==> config.mk <==
export PLATFORM = asap7
export DESIGN_NAME = pc_branch_sequencer
export DESIGN_NICKNAME = d
export VERILOG_FILES = /design/src/rtl/pc_branch_sequencer.sv
export SDC_FILE = /design/constraint.sdc
export NUM_CORES = 1
export LEC_CHECK = 0
export BUFFER_PORTS_ARGS = -buffer_cell BUFx2_ASAP7_75t_R
export CORE_UTILIZATION = 50
export CORNER = WC
export DETAILED_ROUTE_END_ITERATION = 8
export GPL_ROUTABILITY_DRIVEN = 0
export MAX_ROUTING_LAYER = M5
export PLACE_DENSITY = 0.77
export SLEW_MARGIN = 10
export SYNTH_ARGS = -nofsm -noshare
export SYNTH_HDL_FRONTEND = slang
export SYNTH_SLANG_ARGS = --single-unit
==> constraint.sdc <==
# times in ps, capacitances in fF
create_clock -name clock -period 1670 [get_ports clock]
set_input_delay 250.5 -clock clock [delete_from_list [all_inputs] [get_ports clock]]
set_output_delay 250.5 -clock clock [all_outputs]
set_load 3 [all_outputs]
==> src/rtl/pc_branch_sequencer.sv <==
// ---------------------------------------------------------------------------
// pc_branch_sequencer
//
// Owns the program counter and resolves conditional branches. When a branch
// is decoded, the sign-extended immediate C (IR[OFF_BITS-1:0]) is captured.
// One cycle is spent letting the CON flip-flop settle. On the next cycle CON
// is sampled and PC either advances by the offset or is left unchanged.
//
// Ports:
//   clock     in   system clock, all state updates on the rising edge
//   reset_n   in   synchronous active-low reset
//   ir_in     in   instruction register contents (immediate field in low bits)
//   inc_req   in   fetch strobe, PC <= PC + 1 (only honoured while idle)
//   pc_load   in   unconditional load PC <= bus_in, aborts any branch
//   bus_in    in   value loaded by pc_load
//   br_start  in   one-cycle pulse: branch decoded (only accepted while idle)
//   con_in    in   CON flip-flop output, sampled in the EVAL cycle
//   pc_out    out  registered program counter
//   busy      out  branch resolution in progress (registered state decode)
//   br_done   out  one-cycle pulse: branch resolved
//   br_taken  out  outcome of the last resolved branch, held until next one
// ---------------------------------------------------------------------------
module pc_branch_sequencer #(
    parameter int unsigned      WIDTH    = 32,
    parameter logic [WIDTH-1:0] RESET_PC = {WIDTH{1'b0}},
    parameter int unsigned      OFF_BITS = 19
) (
    input  logic             clock,
    input  logic             reset_n,
    input  logic [WIDTH-1:0] ir_in,
    input  logic             inc_req,
    input  logic             pc_load,
    input  logic [WIDTH-1:0] bus_in,
    input  logic             br_start,
    input  logic             con_in,
    output logic [WIDTH-1:0] pc_out,
    output logic             busy,
    output logic             br_done,
    output logic             br_taken
);

    typedef enum logic [1:0] {
        S_IDLE     = 2'd0,
        S_WAIT_CON = 2'd1,
        S_EVAL     = 2'd2
    } state_t;

    state_t                   r_state;
    state_t                   w_state_nxt;

    logic        [WIDTH-1:0]  r_pc;
    logic signed [WIDTH-1:0]  r_off;
    logic                     r_br_done;
    logic                     r_br_taken;

    logic signed [WIDTH-1:0]  w_off_sext;
    logic                     w_unused_ir_hi;
    logic                     w_busy;
    logic                     w_idle;
    logic                     w_eval;
    logic                     w_eval_fire;
    logic                     w_inc_fire;
    logic                     w_capture;

    // Immediate field sign-extended from its top bit; the upper IR bits
    // belong to other instruction fields and are not used here.
    assign w_off_sext     = signed'({{(WIDTH-OFF_BITS){ir_in[OFF_BITS-1]}},
                                     ir_in[OFF_BITS-1:0]});
    assign w_unused_ir_hi = ^ir_in[WIDTH-1:OFF_BITS];

    // -----------------------------------------------------------------------
    // FSM: state register
    // -----------------------------------------------------------------------
    always_ff @(posedge clock) begin
        if (!reset_n) begin
            r_state <= S_IDLE;
        end else begin
            r_state <= w_state_nxt;
        end
    end

    // -----------------------------------------------------------------------
    // FSM: next-state logic. pc_load wins over everything except reset and
    // drops any in-flight branch back to IDLE.
    // -----------------------------------------------------------------------
    always_comb begin
        w_state_nxt = r_state;
        if (pc_load) begin
            w_state_nxt = S_IDLE;
        end else begin
            case (r_state)
                S_IDLE:     if (br_start) w_state_nxt = S_WAIT_CON;
                S_WAIT_CON: w_state_nxt = S_EVAL;
                S_EVAL:     w_state_nxt = S_IDLE;
                default:    w_state_nxt = S_IDLE;
            endcase
        end
    end

    // -----------------------------------------------------------------------
    // FSM: output decode. The *_fire strobes fold in the priority order so
    // the datapath below only has to look at one qualifier each.
    // -----------------------------------------------------------------------
    always_comb begin
        w_busy = 1'b0;
        w_idle = 1'b0;
        w_eval = 1'b0;
        case (r_state)
            S_IDLE:     w_idle = 1'b1;
            S_WAIT_CON: w_busy = 1'b1;
            S_EVAL: begin
                w_busy = 1'b1;
                w_eval = 1'b1;
            end
            default:    w_idle = 1'b1;
        endcase
        w_eval_fire = w_eval & ~pc_load;
        w_inc_fire  = w_idle & inc_req  & ~pc_load;
        w_capture   = w_idle & br_start & ~pc_load;
    end

    // -----------------------------------------------------------------------
    // PC / offset / result registers
    // -----------------------------------------------------------------------
    always_ff @(posedge clock) begin
        if (!reset_n) begin
            r_pc       <= RESET_PC;
            r_off      <= '0;
            r_br_done  <= 1'b0;
            r_br_taken <= 1'b0;
        end else begin
            // Only EVAL raises br_done and EVAL always returns to IDLE, so
            // the pulse can never last more than one cycle.
            r_br_done <= w_eval_fire;

            if (pc_load) begin
                r_pc <= bus_in;
            end else if (w_eval_fire) begin
                if (con_in) begin
                    r_pc <= r_pc + $unsigned(r_off);
                end
            end else if (w_inc_fire) begin
                r_pc <= r_pc + {{(WIDTH-1){1'b0}}, 1'b1};
            end

            if (w_eval_fire) begin
                r_br_taken <= con_in;
            end

            // Capture happens alongside a same-cycle increment; the offset
            // is then applied to the incremented PC in EVAL.
            if (w_capture) begin
                r_off <= w_off_sext;
            end
        end
    end

    assign pc_out   = r_pc;
    assign busy     = w_busy;
    assign br_done  = r_br_done;
    assign br_taken = r_br_taken;

endmodule

==> results.cfg, run 1 <==
[synth]
synth_top_cell_area_share = 0.203
synth_area_um2 = 79.1
yosys.cell_types.count = 46
synth_ff_type = DFFHQNx1
synthCells = 688
synth_area_leaders = DFFHQNx1, OA211x2, XNOR2x2, AO21x1, BUFx2
ys_ff_latch = 55
synth_nets = 759
avgSynthCellArea_um2 = 0.115
synth_top_cell_by_area = DFFHQNx1
synthArstFlopShare = 0
seq_area_frac_synth = 0.203
yosysWarnings = 1

[critical_path]
cp_data_arrival_time_ps = 977
required_ps = 1762
r2r-start = r_state[0]
crit_start = r_state[0]
cp-start-kind = flop
worstSetupPathType = flop to flop
cp-end-kind = flop
cp_max_fo = 27

[timing]
slew_headroom = 0.179
max_freq_mhz = 1130
slew_viol_final = 0
period_minus_slack_ps = 885
setup_slack_ps = 785
fin_crit_sh = 0.530
fin_worst_skew_ps = 8.15
worst_slew_pin_slew_ps = 263
finalSetupTns_ps = 0
rsz0062_at_grt = no
setup_viol = 0
hold_viol_final = 0

[layout]
design_area_um2 = 83.0
antenna_cells = 0
final_cells = 799
multiInputGateArea_um2 = 52.6
fin_nets = 777
register_area_um2 = 16.0
final_core_util = 0.534
final_layout_size_suffix_gt1_frac = 0.441
nFillCells = 825
area_growth_pct = 4.96

[worst_hold_path]
min_path_type = flop to flop
min_from = pc_out[5]

[detailed_routing]
wire_per_inst_um = 2.26
firstDrtPassIters = 4
viasPerCell = 7.94
routed_wl_mm = 1.81
ant_nets = 0
vias = 6342
drt-initial-drc-count = 133
drcViolationCount = 0

[place]
place_ws_ps = 738
placedCellCount = 791
place_area_um2 = 81.5
port_buffers = 91
dpl.hpwl_mm = 1.30

[power_and_ir_drop]
p_leak_uw = 1.03
vdd_drop_max_mv = 0.498
power.density_nw_per_um2 = 1050

[grt]
grtUsagem2 = 0.239
grt_max_degree = 56
m4_usage = 0.0198
busiest_layer = M2
grt-ovfl-total = 0
grt_usage = 0.133
grt_pass1_wl_mm = 2.83
grt_pass1_vias = 5837
use_m3 = 0.211

[floorplan]
fp.dieH_um = 14.6
core_area_um2 = 156
num_rows = 46
dieArea_um2 = 213
io_pins = 105
initial_utilization = 0.509
die_w_um = 14.6

[cts]
cts_max_level = 2
clk_latency_ps = 93
numCtsBuffers = 5
postCtsSetupRepairBufs = 0
clockBufferDepth = 2
cts_sinks = 55
cts_tree = done
root_buffer = BUFx4
clk_pin_slew_ps = 49
postCtsHoldBufs = 0
cts_resized = 0

[job]
drv_cap = 0

[status]
status = finished, final reports clean
-- area by class of cell --
| class | instances | area share |
|---|---|---|
| Timing Repair Buffer | 98 | 0.0862 |
| Sequential cell | 55 | 0.193 |
| Clock inverter | 1 | 0.00421 |
| Tap cell | 92 | 0.0323 |
| Multi-Input combinational cell | 476 | 0.633 |
| Inverter | 70 | 0.0372 |
| Clock buffer | 7 | 0.0139 |
-- flip-flops by register name, indices dropped and copies added, names as in the netlist --
| signal | cells |
|---|---|
| br_done | 1 |
| br_taken | 1 |
| r_state | 2 |
| pc_out | 32 |
| r_off | 19 |
-- per-stage QoR --
stage	hold WS, ps	power, µW
6_report	95.0	86.8
5_1_grt	102	89.3
4_1_cts	96.7	86.8
3_5_place_dp	95.6	65.0
3_3_place_gp	94.8	64.6
2_1_floorplan	89.6	61.8
-- worst paths after layout --
| check | to | cells past startpoint | slack [ps] |
|---|---|---|---|
| setup / recovery | pc_out[26] | 14 | 785 |
| hold / removal | pc_out[5] | 1 | 95 |
| hold reg to reg | pc_out[5] | 1 | 95 |
| setup reg to reg | pc_out[26] | 14 | 785 |
-- cell usage in the layout (no fill, tap or decap), drive strengths merged, types with 11 or more instances in the layout --
master and instances:
BUF 105, INV 70, AO21 64, OA211 58, DFFHQN 55, NAND2 41, XNOR2 38, AND3 35
OA21 33, AND2 33, AND4 24, OR3 19, NOR2 18, OR4 14, MAJ 14, OR2 11
-- per-layer routing --
layer / vias up / wire, µm / part of all wire
M1: 2426 / - / -
M2: 3387 / 680 / 0.38
M3: 458 / 894 / 0.50
M4: 71 / 177 / 0.098
M5: 0 / 53 / 0.029
M6: 0 / 0 / 0
M7: - / 0 / 0
-- Yosys cell counts, types with 11 or more instances --
cell,n
AND2x2,32
AND3x1,35
AND4x1,23
AO21x1,62
BUFx2,72
DFFHQNx1,55
INVx1,68
MAJx2,14
NAND2x1,40
NOR2x1,17
OA211x2,58
OA21x2,33
OR2x2,11
OR3x1,19
OR4x1,14
XNOR2x2,34
-- critical path, stage by stage, from the launching register on --
cell and delay [ps]:
DFFHQNx1 82, BUFx2 99, INVx1 110, OR3x1 81, FAx1 55, INVx1 35
OR2x2 43, MAJx2 43, OAI21x1 31, AO21x1 48, AO21x1 49, AO21x2 58
AND5x1 68, AOI211x1 18, OA211x2 57
-- logic make-up after synthesis --
kind of cell               after synthesis  synth area share
buffers and inverters                  157             0.133
AOI/OAI and AO/OA                      207             0.298
and+or+nand+nor                        207             0.245
adders and majority gates               15            0.0258
xor gates and xnor gates                47            0.0960
DFF                                     55             0.203
-- where the power goes --
group | internal [µW] | total (µW) | switching (µW) | leakage, µW
logic | 13.4 | 26.7 | 12.5 | 0.852
registers | 33.3 | 37.3 | 3.81 | 0.152
clock network | 11.4 | 22.8 | 11.4 | 0.0248
total | 58.1 | 86.8 | 27.7 | 1.03
(Power assumes the default switching activity.)
==> inputs of run 2 (changes only) <==
PLACE_DENSITY = 0.79   (was 0.77)
clock period = 770 ps   (was 1670 ps; I/O delays follow)
==> results.cfg, run 2 (synthesized netlist as in run 1, its figures left out) <==
[power_and_ir_drop]
switchingPower_uw = 58.8
pwr-share-seq = 0.449
p_leak_uw = 1.04
power_switching_share = 0.327
p_comb_frac = 0.317
power.density_nw_per_um2 = 2160
clock_power_share = 0.234
p_int_uw = 120
vdd_drop_max_mv = 0.857

[worst_hold_path]
hold_end = r_state[0]
min_path_type = input pin to flop
min_path_cells = 2
min_from = br_start

[timing]
rsz0062_at_grt = no
fin_crit_sh = 0.927
period_minus_slack_ps = 714
max_freq_mhz = 1400
finalSetupTns_ps = 0
fin_worst_skew_ps = 6.65
hold_slack_ps = 55.8
slew_headroom = 0.261
hold_viol_final = 0
slew_viol_final = 0
setup_viol = 0
worst_slew_pin_slew_ps = 237

[detailed_routing]
routed_wl_mm = 1.78
wl_m3_um = 875
wl_m2_um = 683
vias = 6374
wl_m4_um = 176
ant_nets = 0
drcViolationCount = 0
wire_per_inst_um = 2.21
firstDrtPassIters = 4
top_layer_used = M5
drt-initial-drc-count = 133
viasPerCell = 7.91

[floorplan]
fp.dieH_um = 14.6
num_rows = 46
core_area_um2 = 156
initial_utilization = 0.509
die_w_um = 14.6
dieArea_um2 = 213
io_pins = 105

[grt]
grt_usage = 0.131
grt_pass1_vias = 5798
grt_pass1_wl_mm = 2.79
grt_max_degree = 46
grt-ovfl-total = 0

[critical_path]
worstSetupPathType = flop to flop
cp_data_arrival_time_ps = 804
r2r-start = r_state[1]
cp-start-kind = flop
required_ps = 861
cp_max_fo = 7
cp-end-kind = flop
r2r_setup_slack_ps = 56
reg2reg_to = pc_out[26]
worst_r2r_path_depth = 13

[cts]
clk_pin_slew_ps = 49
cts_resized = 0
postCtsHoldBufs = 0
cts_tree = done
numCtsBuffers = 5
cts_max_level = 2
clk_latency_ps = 91
postCtsSetupRepairBufs = 0
cts_sinks = 55
clockBufferDepth = 2
root_buffer = BUFx4

[layout]
fin_nets = 784
area_growth_pct = 5.18
final_cell_mix = BUFx2, INVx1, AO21x1
antenna_cells = 0
design_area_um2 = 83.2
largest_register_ffs = 32
final_cells = 806
final_layout_size_suffix_gt1_frac = 0.447
final_common_cell = BUFx2

[job]
drv_cap = 0

[place]
port_buffers = 91
place_area_um2 = 82.2
placedCellCount = 798
dpl.hpwl_mm = 1.33

[status]
status = finished, final reports clean
run 2: changes by cell type in the layout (fill, tap and decap cells not counted):
| cell | delta |
|---|---|
| BUFx6f | +1 |
| INVx6 | +1 |
| BUFx3 | +4 |
| BUFx2 | +2 |
| BUFx24 | -1 |
| BUFx10 | +1 |
| CKINVDCx6p67 | -1 |
run 2: per-layer routing:
layer | vias up | GRT usage
M7 | - | -
M6 | 0 | -
M5 | 0 | 0.0236
M4 | 54 | 0.0166
M3 | 433 | 0.207
M2 | 3448 | 0.239
M1 | 2439 | -
run 2: power by group through the flow:
| stage | combinational (µW) | sequential [µW] | clock (µW) |
|---|---|---|---|
| 6_report | 57.1 | 80.7 | 42.0 |
| 5_1_grt | 59.6 | 81.2 | 43.8 |
| 3_3_place_gp | 56.0 | 83.0 | 0 |
| 4_1_cts | 57.0 | 80.5 | 42.1 |
| 2_1_floorplan | 53.0 | 79.9 | 0 |
| 3_5_place_dp | 56.8 | 83.2 | 0 |
run 2: per-stage QoR:
step	util	worst slack (ps)	total power [µW]
after detailed placement	0.528	16.9	140
after global placement	0.528	23.4	139
after CTS	0.535	60.7	180
after global routing	0.535	38.8	185
final	0.535	56.4	180
after floorplan	-	39.1	133
run 2: layout make-up:
type | instances | area (µm²)
flip-flops and latches | 55 | 16.0
fillers | 820 | 72.4
well taps | 92 | 2.68
clock buffers | 7 | 0.919
multi-input cells | 476 | 52.6
inverters | 70 | 3.09
repair buffers | 105 | 7.80
clock inverters | 1 | 0.117
run 2: critical path, stage by stage (launching register included):
cell	delay, ps
DFFHQNx1	106
OR2x2	47
OR3x1	58
FAx1	54
INVx1	35
OR2x2	43
MAJx2	43
OAI21x1	30
AO21x1	47
AO21x1	48
AO21x2	57
AND5x1	67
AOI211x1	19
OA211x2	58
run 2: worst max path at each step:
stage	startpoint	to	slack, ps	depth (start not counted)
floorplan	pc_load	pc_out[26]	39	15
CTS	r_state[1]	pc_out[26]	61	13
global route	r_state[1]	pc_out[26]	39	13
global placement	pc_load	pc_out[26]	23	14
detailed placement	pc_load	pc_out[26]	17	14
finish	r_state[1]	pc_out[26]	56	13
==> inputs of run 3 (changes only) <==
--- a/config.mk
+++ b/config.mk
@@ -7,4 +7,5 @@
 export LEC_CHECK = 0
 export BUFFER_PORTS_ARGS = -buffer_cell BUFx2_ASAP7_75t_R
+export CORE_ASPECT_RATIO = 0.8
 export CORE_UTILIZATION = 50
 export CORNER = WC
@@ -13,4 +14,5 @@
 export MAX_ROUTING_LAYER = M5
 export PLACE_DENSITY = 0.79
+export SKIP_LAST_GASP = 1
 export SLEW_MARGIN = 10
 export SYNTH_ARGS = -nofsm -noshare
==> constraint.sdc (replaced) <==
# times in ps, capacitances in fF
create_clock -name clock -period 770 [get_ports clock]
set_input_delay 77 -clock clock [delete_from_list [all_inputs] [get_ports clock]]
set_output_delay 77 -clock clock [all_outputs]
set_load 3 [all_outputs]
==> results.cfg, run 3 (synthesized netlist as in run 1, its figures left out) <==
[layout]
final_cells = 799
area_growth_pct = 5.25
fin_nets = 787
final_common_cell = BUFx2
final_cell_mix = BUFx2, INVx1, AO21x1
largest_register_ffs = 32
antenna_cells = 0
final_layout_size_suffix_gt1_frac = 0.449

[floorplan]
initial_utilization = 0.511
dieArea_um2 = 213
io_pins = 105
die_w_um = 16.1
fp.dieH_um = 13.3
num_rows = 41
core_area_um2 = 155

[timing]
fin_worst_skew_ps = 9.33
setup_slack_ps = 61.1
slew_viol_final = 0
rsz0062_at_grt = no
setup_viol = 0
hold_viol_final = 0
finalSetupTns_ps = 0
slew_headroom = 0.356
max_freq_mhz = 1410
hold_slack_ps = 16.4
worst_slew_pin_slew_ps = 206
fin_crit_sh = 0.921
period_minus_slack_ps = 709

[detailed_routing]
vias = 6467
wl_m4_um = 212
ant_nets = 0
wl_m3_um = 832
wl_m2_um = 726
drt-initial-drc-count = 191
wire_per_inst_um = 2.28
drcViolationCount = 0
viasPerCell = 8.09
firstDrtPassIters = 6
routed_wl_mm = 1.82

[cts]
cts_max_level = 2
postCtsHoldBufs = 0
cts_resized = 0
clk_latency_ps = 94
postCtsSetupRepairBufs = 0
clockBufferDepth = 2
root_buffer = BUFx4
cts_sinks = 55
cts_tree = done
clk_pin_slew_ps = 51
numCtsBuffers = 5

[critical_path]
required_ps = 862
slowest_delay_ps = 107
worstSetupPathType = flop to flop
cp_data_arrival_time_ps = 801
cp-end-kind = flop
cp-start-kind = flop
cp_max_fo = 7
crit_start = r_state[1]
path_cells = OR2x2 -> OR3x1 -> FAx1 -> INVx1 -> OR2x2 -> MAJx2 -> OAI21x1 -> AO21x1 -> AO21x1 -> AO21x2 -> AND5x1 -> AOI211x1 -> OA211x2
r2r-start = r_state[1]
cp_slowest_cell = DFFHQNx1

[power_and_ir_drop]
total_power_uw = 175
power.density_nw_per_um2 = 2100
vdd_drop_max_mv = 0.944
p_leak_uw = 1.04

[place]
place_ws_ps = 58.7
placedCellCount = 791
dpl.hpwl_mm = 1.36
port_buffers = 91

[worst_hold_path]
min_path_type = input pin to flop
min_from = br_start

[status]
status = finished, final reports clean

[job]
drv_cap = 0

[grt]
grtUsagem2 = 0.254
grt_usage = 0.133
m4_usage = 0.0236
grt-ovfl-total = 0
busiest_layer = M2
grt_pass1_wl_mm = 2.90
grt_max_degree = 46
grt_pass1_vias = 6057
use_m3 = 0.197
[run 3: changes by cell type in the layout (fill, tap and decap cells not counted)]
cell	previous run	this run
BUFx5	0	3
BUFx2	99	101
BUFx10	2	0
INVx5	0	2
CKINVDCx6p67	0	1
INVx6	1	0
BUFx3	5	3
[run 3: layout make-up]
type / instances / area [µm²]
Clock buffer: 5 / 0.510
Clock inverter: 3 / 0.554
Fill cell: 804 / 71.5
Inverter: 70 / 3.09
Multi-Input combinational cell: 476 / 52.6
Sequential cell: 55 / 16.0
Tap cell: 82 / 2.39
Timing Repair Buffer: 108 / 8.12
[run 3: report_power, final]
group / internal, µW / switching (µW) / leakage, µW
Sequential: 72.3 / 8.20 / 0.152
Clock: 11.8 / 25.0 / 0.0142
Combinational: 29.3 / 27.3 / 0.878
Total: 113 / 60.5 / 1.04
[run 3: worst max-delay path, delay by kind of cell (launching register included)]
family / cells / cell delay [ps]
buf+inv: 1 / 35
flops: 1 / 107
fa+ha+maj: 2 / 96
compound gates: 6 / 255
simple gates: 4 / 214
[run 3: path summary, 6_finish.rpt]
check / slack [ps] / cells after the start / to
max: 61 / 13 / pc_out[26]
max reg2reg: 61 / 13 / pc_out[26]
min reg2reg: 95 / 1 / pc_out[5]
min: 16 / 2 / r_state[0]
[run 3: through the flow]
| step | util | cell area [µm²] |
|---|---|---|
| 2_1_floorplan | - | 79.1 |
| 4_1_cts | 0.538 | 83.3 |
| 3_3_place_gp | 0.531 | 82.2 |
| 3_5_place_dp | 0.531 | 82.2 |
| 5_1_grt | 0.538 | 83.3 |
| 6_report | 0.538 | 83.3 |
[run 3: per-layer routing]
| metal | share of wire | vias to the layer above |
|---|---|---|
| M3 | 0.46 | 474 |
| M2 | 0.40 | 3486 |
| M6 | 0 | 0 |
| M1 | - | 2445 |
| M5 | 0.026 | 0 |
| M7 | 0 | - |
| M4 | 0.12 | 62 |
